[src/rtl/step_pulse_receiver_if.sv]
// Step-pulse link between a raw step source and its receiver: the raw line in,
// the clean strobe and the per-window rate results out.
interface step_pulse_receiver_if;
   logic       STEP_IN;
   logic       STEP_STROBE;
   logic [7:0] RATE;
   logic       RATE_VALID;
   logic       OVER32;
   logic       HIGH64;

   modport master (
      output STEP_IN,
      input  STEP_STROBE, RATE, RATE_VALID, OVER32, HIGH64
   );

   modport slave (
      input  STEP_IN,
      output STEP_STROBE, RATE, RATE_VALID, OVER32, HIGH64
   );
endinterface

[src/rtl/step_pulse_receiver.sv]
// Synchronizes and debounces a raw step line, emits one strobe per accepted
// rising edge, and reports steps per window with 32/64 activity flags.
module step_pulse_receiver #(
   parameter int unsigned DEBOUNCE_CYCLES = 100000,
   parameter int unsigned WINDOW_CYCLES   = 100000000
) (
   input logic                  CLK,
   input logic                  RESET,
   step_pulse_receiver_if.slave bus
);
   localparam int unsigned DW = $clog2(DEBOUNCE_CYCLES + 1);
   localparam int unsigned WW = $clog2(WINDOW_CYCLES);
   localparam logic [DW-1:0] D_LAST = DW'(DEBOUNCE_CYCLES - 1);
   localparam logic [WW-1:0] W_LAST = WW'(WINDOW_CYCLES - 1);

   logic          s1, s2;
   logic          db;
   logic [DW-1:0] dcnt;
   logic [WW-1:0] wcnt;
   logic [7:0]    acc;
   logic          step_strobe;
   logic [7:0]    rate;
   logic          rate_valid;
   logic          over32, high64;

   logic          promote;
   logic          terminal;
   logic [7:0]    acc_inc;
   logic [7:0]    closing_rate;

   assign promote      = (s2 != db) && (dcnt == D_LAST);
   assign terminal     = (wcnt == W_LAST);
   assign acc_inc      = (acc == 8'hFF) ? acc : acc + 8'd1;
   // A strobe visible during the terminal cycle belongs to the closing window.
   assign closing_rate = step_strobe ? acc_inc : acc;

   // NOTE: non-blocking assignments here so every flop samples pre-edge values;
   // s2 <= s1 then forms a true two-stage synchronizer, not a single wire.
   always_ff @(posedge CLK) begin
      if (!RESET) begin
         s1          <= 1'b0;
         s2          <= 1'b0;
         db          <= 1'b0;
         dcnt        <= '0;
         wcnt        <= '0;
         acc         <= '0;
         step_strobe <= 1'b0;
         rate        <= '0;
         rate_valid  <= 1'b0;
         over32      <= 1'b0;
         high64      <= 1'b0;
      end else begin
         s1 <= bus.STEP_IN;
         s2 <= s1;

         // Any sample matching the stable level restarts the stability count.
         if (s2 == db) begin
            dcnt <= '0;
         end else if (promote) begin
            db   <= s2;
            dcnt <= '0;
         end else begin
            dcnt <= dcnt + 1'b1;
         end

         step_strobe <= promote & s2;

         if (terminal) begin
            wcnt       <= '0;
            acc        <= '0;
            rate       <= closing_rate;
            rate_valid <= 1'b1;
            over32     <= (closing_rate > 8'd32);
            high64     <= (closing_rate >= 8'd64);
         end else begin
            wcnt       <= wcnt + 1'b1;
            rate_valid <= 1'b0;
            if (step_strobe) begin
               acc <= acc_inc;
            end
         end
      end
   end

   assign bus.STEP_STROBE = step_strobe;
   assign bus.RATE        = rate;
   assign bus.RATE_VALID  = rate_valid;
   assign bus.OVER32      = over32;
   assign bus.HIGH64      = high64;
endmodule
[src/flat_wrapper.sv]
// flat-port wrapper written by rule: the top's interface ports become plain ports
module step_pulse_receiver_flat 
#(
   parameter int unsigned DEBOUNCE_CYCLES = 100000,
   parameter int unsigned WINDOW_CYCLES   = 100000000
)
  (CLK, RESET, bus_STEP_IN, bus_STEP_STROBE, bus_RATE, bus_RATE_VALID, bus_OVER32, bus_HIGH64);
  step_pulse_receiver_if bus_i ();
  input logic CLK;
  input logic RESET;
  input wire logic [$bits(bus_i.STEP_IN)-1:0] bus_STEP_IN;
  output wire logic [$bits(bus_i.STEP_STROBE)-1:0] bus_STEP_STROBE;
  output wire logic [$bits(bus_i.RATE)-1:0] bus_RATE;
  output wire logic [$bits(bus_i.RATE_VALID)-1:0] bus_RATE_VALID;
  output wire logic [$bits(bus_i.OVER32)-1:0] bus_OVER32;
  output wire logic [$bits(bus_i.HIGH64)-1:0] bus_HIGH64;
  assign bus_i.STEP_IN = bus_STEP_IN;
  assign bus_STEP_STROBE = bus_i.STEP_STROBE;
  assign bus_RATE = bus_i.RATE;
  assign bus_RATE_VALID = bus_i.RATE_VALID;
  assign bus_OVER32 = bus_i.OVER32;
  assign bus_HIGH64 = bus_i.HIGH64;
  step_pulse_receiver #(.DEBOUNCE_CYCLES(DEBOUNCE_CYCLES), .WINDOW_CYCLES(WINDOW_CYCLES)) u_core (.CLK(CLK), .RESET(RESET), .bus(bus_i));
endmodule
[config.mk]
export PLATFORM = ihp-sg13g2
export DESIGN_NAME = step_pulse_receiver_flat
export DESIGN_NICKNAME = d
export VERILOG_FILES = /design/src/rtl/step_pulse_receiver_if.sv /design/src/rtl/step_pulse_receiver.sv /design/src/flat_wrapper.sv
export SDC_FILE = /design/constraint.sdc
export NUM_CORES = 1
export LEC_CHECK = 0
export BUFFER_PORTS_ARGS = -buffer_cell sg13g2_buf_2
export CORE_MARGIN = 18
export CORE_UTILIZATION = 35
export DETAILED_ROUTE_END_ITERATION = 8
export GPL_TIMING_DRIVEN = 1
export HOLD_SLACK_MARGIN = 0.08
export PLACE_DENSITY_LB_ADDON = 0.1
export RECOVER_POWER = 25
export SYNTH_ARGS = -nofsm -noshare
export SYNTH_HDL_FRONTEND = slang
export SYNTH_SLANG_ARGS = --single-unit
[constraint.sdc]
create_clock -name CLK -period 1.3 [get_ports CLK]
set_input_delay 0.065 -clock CLK [delete_from_list [all_inputs] [get_ports CLK]]
set_output_delay 0.065 -clock CLK [all_outputs]
set_load 0.02 [all_outputs]
==> results of run 1 <==
-- cells by family after synthesis --
group	share of synthesized area (%)
mux	1.24
simple gates	27.3
flops	56.0
compound gates	2.07
buf+inv	2.38
other cells	0.124
xor+xnor	10.9
-- worst max-delay path, delay by kind of cell (launching register included) --
| family | cells | cell delay, ps |
|---|---|---|
| buffers and inverters | 2 | 210 |
| DFF | 1 | 190 |
| and+or+nand+nor | 5 | 750 |
-- repair_timing --
action | CTS | global route
cloned | 0 | 0
endpoints found under the setup margin | 9 | 55
pin swaps | 0 | 6
resized for setup | 1 | 10
setup buffers | 0 | 7
hold buffers | 3 | 0
hold endpoints to repair | 13 | 0
-- registers in the layout, summed over array words and instances (netlist names) --
name                    count
u_core.bus.RATE             8
u_core.db                   1
u_core.dcnt                17
u_core.wcnt                27
u_core.bus.HIGH64           1
u_core.bus.OVER32           1
u_core.s1                   1
u_core.s2                   1
u_core.bus.STEP_STROBE      1
u_core.bus.RATE_VALID       1
u_core.acc                  8
-- metrics by stage --
| stage | utilization (%) | TNS [ps] | cells | hold WS, ps | power, mW |
|---|---|---|---|---|---|
| 4_1_cts | 44.5 | 0 | 462 | 263 | 4.48 |
| 3_5_place_dp | 41.3 | -25.8 | 429 | 222 | 2.90 |
| 2_1_floorplan | - | -9.12 | 390 | 152 | 2.88 |
| 6_report | 45.2 | 0 | 469 | 261 | 4.43 |
| 3_3_place_gp | 41.3 | 0 | 429 | 221 | 2.90 |
| 5_1_grt | 45.2 | -48.7 | 469 | 277 | 4.58 |
-- layer usage --
layer | GRT usage [%] | vias up | part of all wire (%)
Metal5 | 0 | - | 0
Metal4 | 0 | 0 | 0.79
Metal3 | 8.05 | 29 | 45
Metal2 | 11.4 | 1038 | 54
Metal1 | - | 1360 | -
-- layout by cell type, fill, tap and decap left out, drive strengths merged --
cell type | Yosys | routed
tiehi | 1 | 67
dfrbpq | 67 | 67
or2 | 1 | 1
xnor2 | 20 | 20
nor3 | 11 | 11
or4 | 2 | 2
a21o | 1 | 1
buf | 10 | 73
nor2 | 54 | 54
nand4 | 13 | 13
nor4 | 11 | 11
inv | 7 | 20
xor2 | 24 | 24
nor2b | 10 | 10
nand3 | 21 | 21
nand2b | 1 | 1
dlygate4sd3 | 0 | 3
nand2 | 33 | 33
and4 | 4 | 4
a21oi | 12 | 12
and3 | 7 | 7
and2 | 10 | 10
mux2 | 4 | 4
-- area by class of cell --
class                   count  area (µm²)
flip-flops and latches     67        3290
tie cells                  67         486
fillers                   997        8820
clock inverters            13        70.8
repair buffers             59         528
multi-input cells         239        2480
clock buffers              17         392
inverters                   7        38.1
-- power by group --
part           switching, mW  internal (mW)
clock                  0.602          0.956
combinational         0.0499         0.0203
sequential           0.00294           2.80
total                  0.655           3.78
-- how the worst min path moves through the flow --
stage	from	to	slack [ps]	depth (start not counted)
after detailed placement	bus_STEP_IN	u_core.s1	220	2
final	u_core.s1	u_core.s2	260	1
after floorplan	RESET	u_core.bus.RATE[2]	150	1
after global routing	u_core.s1	u_core.s2	280	1
after global placement	bus_STEP_IN	u_core.s1	220	2
after CTS	u_core.s1	u_core.s2	260	1
==> summary.txt, run 1 <==
Run status
  – Outcome: complete, but fails checks
  – Failing checks: max-fanout violations

Synthesis
  – Mean Syn Cell Area: 18.1 µm²
  – Most frequent cell after synthesis: dfrbpq_1
  – Netlist Area Pre-Place: 5860 µm²
  – Ys flop type: dfrbpq_1
  – Cells after synthesis: 324
  – Ys Warns: 1
  – Synth Register Bits: 67
  – Yosys cell types: 29
  – Synth top area share: 56.0%
  – Post-synthesis sequential area ratio: 56.0%
  – Area leader, netlist: dfrbpq_1
  – Area contributors post-synth: dfrbpq_1 (56%), nor2_1 (6.4%), xor2_1 (5.9%)
  – Commonest cells post-synth: dfrbpq_1 (67), nor2_1 (52), nand2_1 (32)

GRT
  – Global-route usage over all layers: 4.78%
  – Overflow after GRT: 0
  – First-pass GRT wire length: 14600 µm
  – Vias in the first global route: 2510
  – Initial antenna violation count: 0
  – Largest net degree at the start of global routing: 17

Timing
  – Final worst path period share: 97.1%
  – Max-fanout violation count: 1
  – Worst Tran Pin Value: 268 ps
  – Fmax: 792 MHz
  – Final setup margin: 37.6 ps
  – Final Hold Viols: 0
  – Max_slew headroom: 89.3%
  – Unrepaired setup endpoints after global routing: yes
  – Period minus WS final: 1260 ps
  – Clock Skew: 4.05 ps
  – Final setup vio count: 0
  – Final Slew Violations: 0

Power
  – Leakage: 573 nW
  – Maximum vdd drop: 5.28 mV
  – PD cells: 609 nW/µm²

Die
  – Die ar.: 27400 µm²
  – Number of tapcells: 0
  – Initial Util: 36.4%
  – Die width: 165 µm
  – Num rows: 33
  – I/O pin count: 15
  – Core area: 16100 µm²
  – Die H: 165 µm

Route
  – DRC viols: 0
  – DRT antenna net count: 0
  – Final wirelength: 8560 µm
  – Via count: 2427
  – Wl on Metal2: 4630 µm
  – DR iter-0 viols: 87
  – Vias/cell: 5.17
  – TritonRoute pass-1 iters: 4
  – WL/cell: 18.2 µm
  – Metal3 Routed Length: 3860 µm
  – Metal4 wire length: 68 µm

Placement
  – Dpl ws: -9.02 ps
  – Area after DPL: 6650 µm²
  – HPWL Detailed: 6330 µm
  – Gpl congestion: 0.459
  – IO Port Bufs: 14

Worst setup path
  – Critical Path Sink: u_core.bus.OVER32
  – Crit Path Category: flip-flop to flip-flop
  – Critical Path Max Stage Delay: 230 ps
  – Worst Path Max Fanout: 6
  – Startpoint Class: flip-flop
  – Crit path launch: u_core.wcnt[9]
  – Crit Reg-Reg Endpoint: u_core.bus.OVER32
  – Req. time, crit path: 1510 ps
  – R2R cell count: 7
  – CP Capture Type: flip-flop
  – Reg2reg start: u_core.wcnt[9]
  – Reg2reg setup slack: 40 ps
  – Critical path cell sequence: or4_1 -> nor4_2 -> nand4_1 -> buf_4 -> buf_4 -> nor4_1 -> nor3_1
  – Critical Path AT: 1470 ps
  – Slowest stage cell on the critical path: or4_1
  – Most used cell, CP: buf_4

Worst hold path
  – Hold Crit Class: flip-flop to flip-flop

Final layout
  – Share of cells above drive strength 1: 12.2%
  – Final Instance Area: 7280 µm²
  – Area growth syn-to-layout: 24.3%
  – Total Nets Final: 461
  – ANT cells: 0

Clocking
  – Root Buffer: buf_4
  – Worst-Skew Late Latency: 330 ps
  – Clk pin slew, worst setup/hold paths: 30 ps
  – Largest buffer count on any clock path: 2
  – Cts bufs inserted: 17
  – CTS Sinks: 67
  – H-tree depth: 4
  – CTS tree: built

Flow run
  – Max-Cap Viols: 0
Note: power is estimated with default switching activity, not from simulation.
==> run 2: changes to the inputs <==
Settings changed: PLACE_DENSITY set to 0.51, PLACE_DENSITY_LB_ADDON 0.1 to unset.
==> summary.txt, run 2 (same netlist as run 1, synthesis figures left out) <==
Final layout
  – Reg with most FFs: u_core.wcnt
  – Total Nets Final: 460
  – Largest regs: u_core.wcnt (27), u_core.dcnt (17)
  – Filler Cell Count: 989
  – Max reg flops: 27
  – Area growth syn-to-layout: 25.5%
  – Most common cell after layout, fill and taps aside: tiehi
  – Most frequent cells in the layout: tiehi (67), dfrbpq_1 (65), nor2_1 (43)
  – ANT cells: 0
  – Share of cells above drive strength 1: 11.3%

Clocking
  – H-tree depth: 4
  – CTS Sinks: 67
  – CTS tree: built
  – Clk pin slew, worst setup/hold paths: 30 ps
  – Root Buffer: buf_4
  – Largest buffer count on any clock path: 2
  – Cts bufs inserted: 17
  – Worst-Skew Late Latency: 330 ps

Route
  – DR iter-0 viols: 98
  – WL/cell: 18.3 µm
  – Final wirelength: 8550 µm
  – Via count: 2385
  – Vias/cell: 5.10
  – DRC viols: 0
  – DRT antenna net count: 0
  – TritonRoute pass-1 iters: 4

GRT
  – GR peak layer: Metal2
  – Initial antenna violation count: 0
  – Vias in the first global route: 2532
  – Global-route usage over all layers: 4.80%
  – First-pass GRT wire length: 14600 µm
  – GR Util Metal2: 11.4%
  – GR Util Metal4: 0%
  – Largest net degree at the start of global routing: 17
  – Metal3 GRT Util: 8.11%
  – Overflow after GRT: 0

Die
  – Number of tapcells: 0
  – Core area: 16100 µm²
  – Initial Util: 36.4%
  – Die width: 165 µm
  – I/O pin count: 15
  – Die H: 165 µm
  – Num rows: 33
  – Die ar.: 27400 µm²

Power
  – Leakage: 572 nW
  – Maximum vdd drop: 8.04 mV
  – PD cells: 603 nW/µm²
  – Total power: 4.43 mW

Worst hold path
  – Hold Crit Class: flip-flop to flip-flop

Run status
  – Failing checks: max-fanout violations
  – Outcome: complete, but fails checks

Timing
  – Hold slack: 261 ps
  – Max-fanout violation count: 1
  – Period minus WS final: 1210 ps
  – Max_slew headroom: 89.7%
  – Final setup vio count: 0
  – Final worst path period share: 93.3%
  – Worst Tran Pin Value: 258 ps
  – Fmax: 824 MHz
  – Unrepaired setup endpoints after global routing: yes
  – Final Slew Violations: 0
  – Clock Skew: 5.13 ps
  – Setup TNS: 0 ps
  – Final Hold Viols: 0

Worst setup path
  – Critical Path Max Stage Delay: 260 ps
  – Critical Path AT: 1420 ps
  – Worst Path Max Fanout: 8
  – Startpoint Class: flip-flop
  – CP Capture Type: flip-flop
  – Slowest stage cell on the critical path: or4_1
  – Critical path cell sequence: nor4_1 -> nand4_1 -> or4_1 -> nand3_1 -> buf_4 -> nor2_1
  – Crit Path Category: flip-flop to flip-flop
  – Req. time, crit path: 1510 ps

Placement
  – Gpl congestion: 0.468
  – IO Port Bufs: 14
  – HPWL Detailed: 6240 µm

Flow run
  – Max-Cap Viols: 0
run 2: changes by cell type in the layout (fill, tap and decap cells not counted), sizes merged:
cell / delta
buf: -1
run 2: repair_timing:
item / 4_1_cts / 5_1_grt
gates resized for setup: 1 / 20
hold endpoints to repair: 12 / 0
endpoints found under the setup margin: 1 / 45
pin swaps: 1 / 6
setup buffers: 0 / 5
hold buffers: 3 / 0
run 2: report_power, final:
group | total, mW | switching [mW] | internal [mW]
sequential | 2.80 | 0.00315 | 2.80
clock | 1.55 | 0.591 | 0.955
combinational | 0.0840 | 0.0549 | 0.0291
run 2: cell type report:
type	instances	area [µm²]	share of cell area [%]
flip-flops and latches	67	3290	44.7
multi-input cells	239	2500	34.0
repair buffers	58	584	7.94
clock buffers	17	392	5.33
clock inverters	13	70.8	0.962
tie cells	67	486	6.61
inverters	7	38.1	0.518
run 2: metal layers:
metal | routed length, µm | up-vias
Metal3 | 3860 | 9
Metal4 | 52 | 0
Metal5 | 0 | -
Metal1 | - | 1354
Metal2 | 4640 | 1022
run 2: worst max-delay path, delay by kind of cell, from the launching register on:
family                 cells  cell delay (ps)
flip-flops                 1              220
AND/OR/NAND/NOR            5              740
buffers and inverters      1              140
run 2: final timing paths:
check / start / to / slack [ps] / cells past startpoint
max reg2reg: u_core.dcnt[5] / u_core.dcnt[10] / 90 / 6
min: u_core.s1 / u_core.s2 / 260 / 1
min reg2reg: u_core.s1 / u_core.s2 / 260 / 1
max: u_core.dcnt[5] / u_core.dcnt[10] / 90 / 6
run 2: stage by stage:
stage               setup slack, ps  util (%)  instance area (µm²)  cells
floorplan                     -4.64         -                 6340    390
global placement               61.3      41.8                 6730    430
detailed placement            -4.06      41.8                 6730    430
CTS                            25.0      45.0                 7250    463
global route                  -22.5      45.7                 7350    468
finish                         86.9      45.7                 7350    468
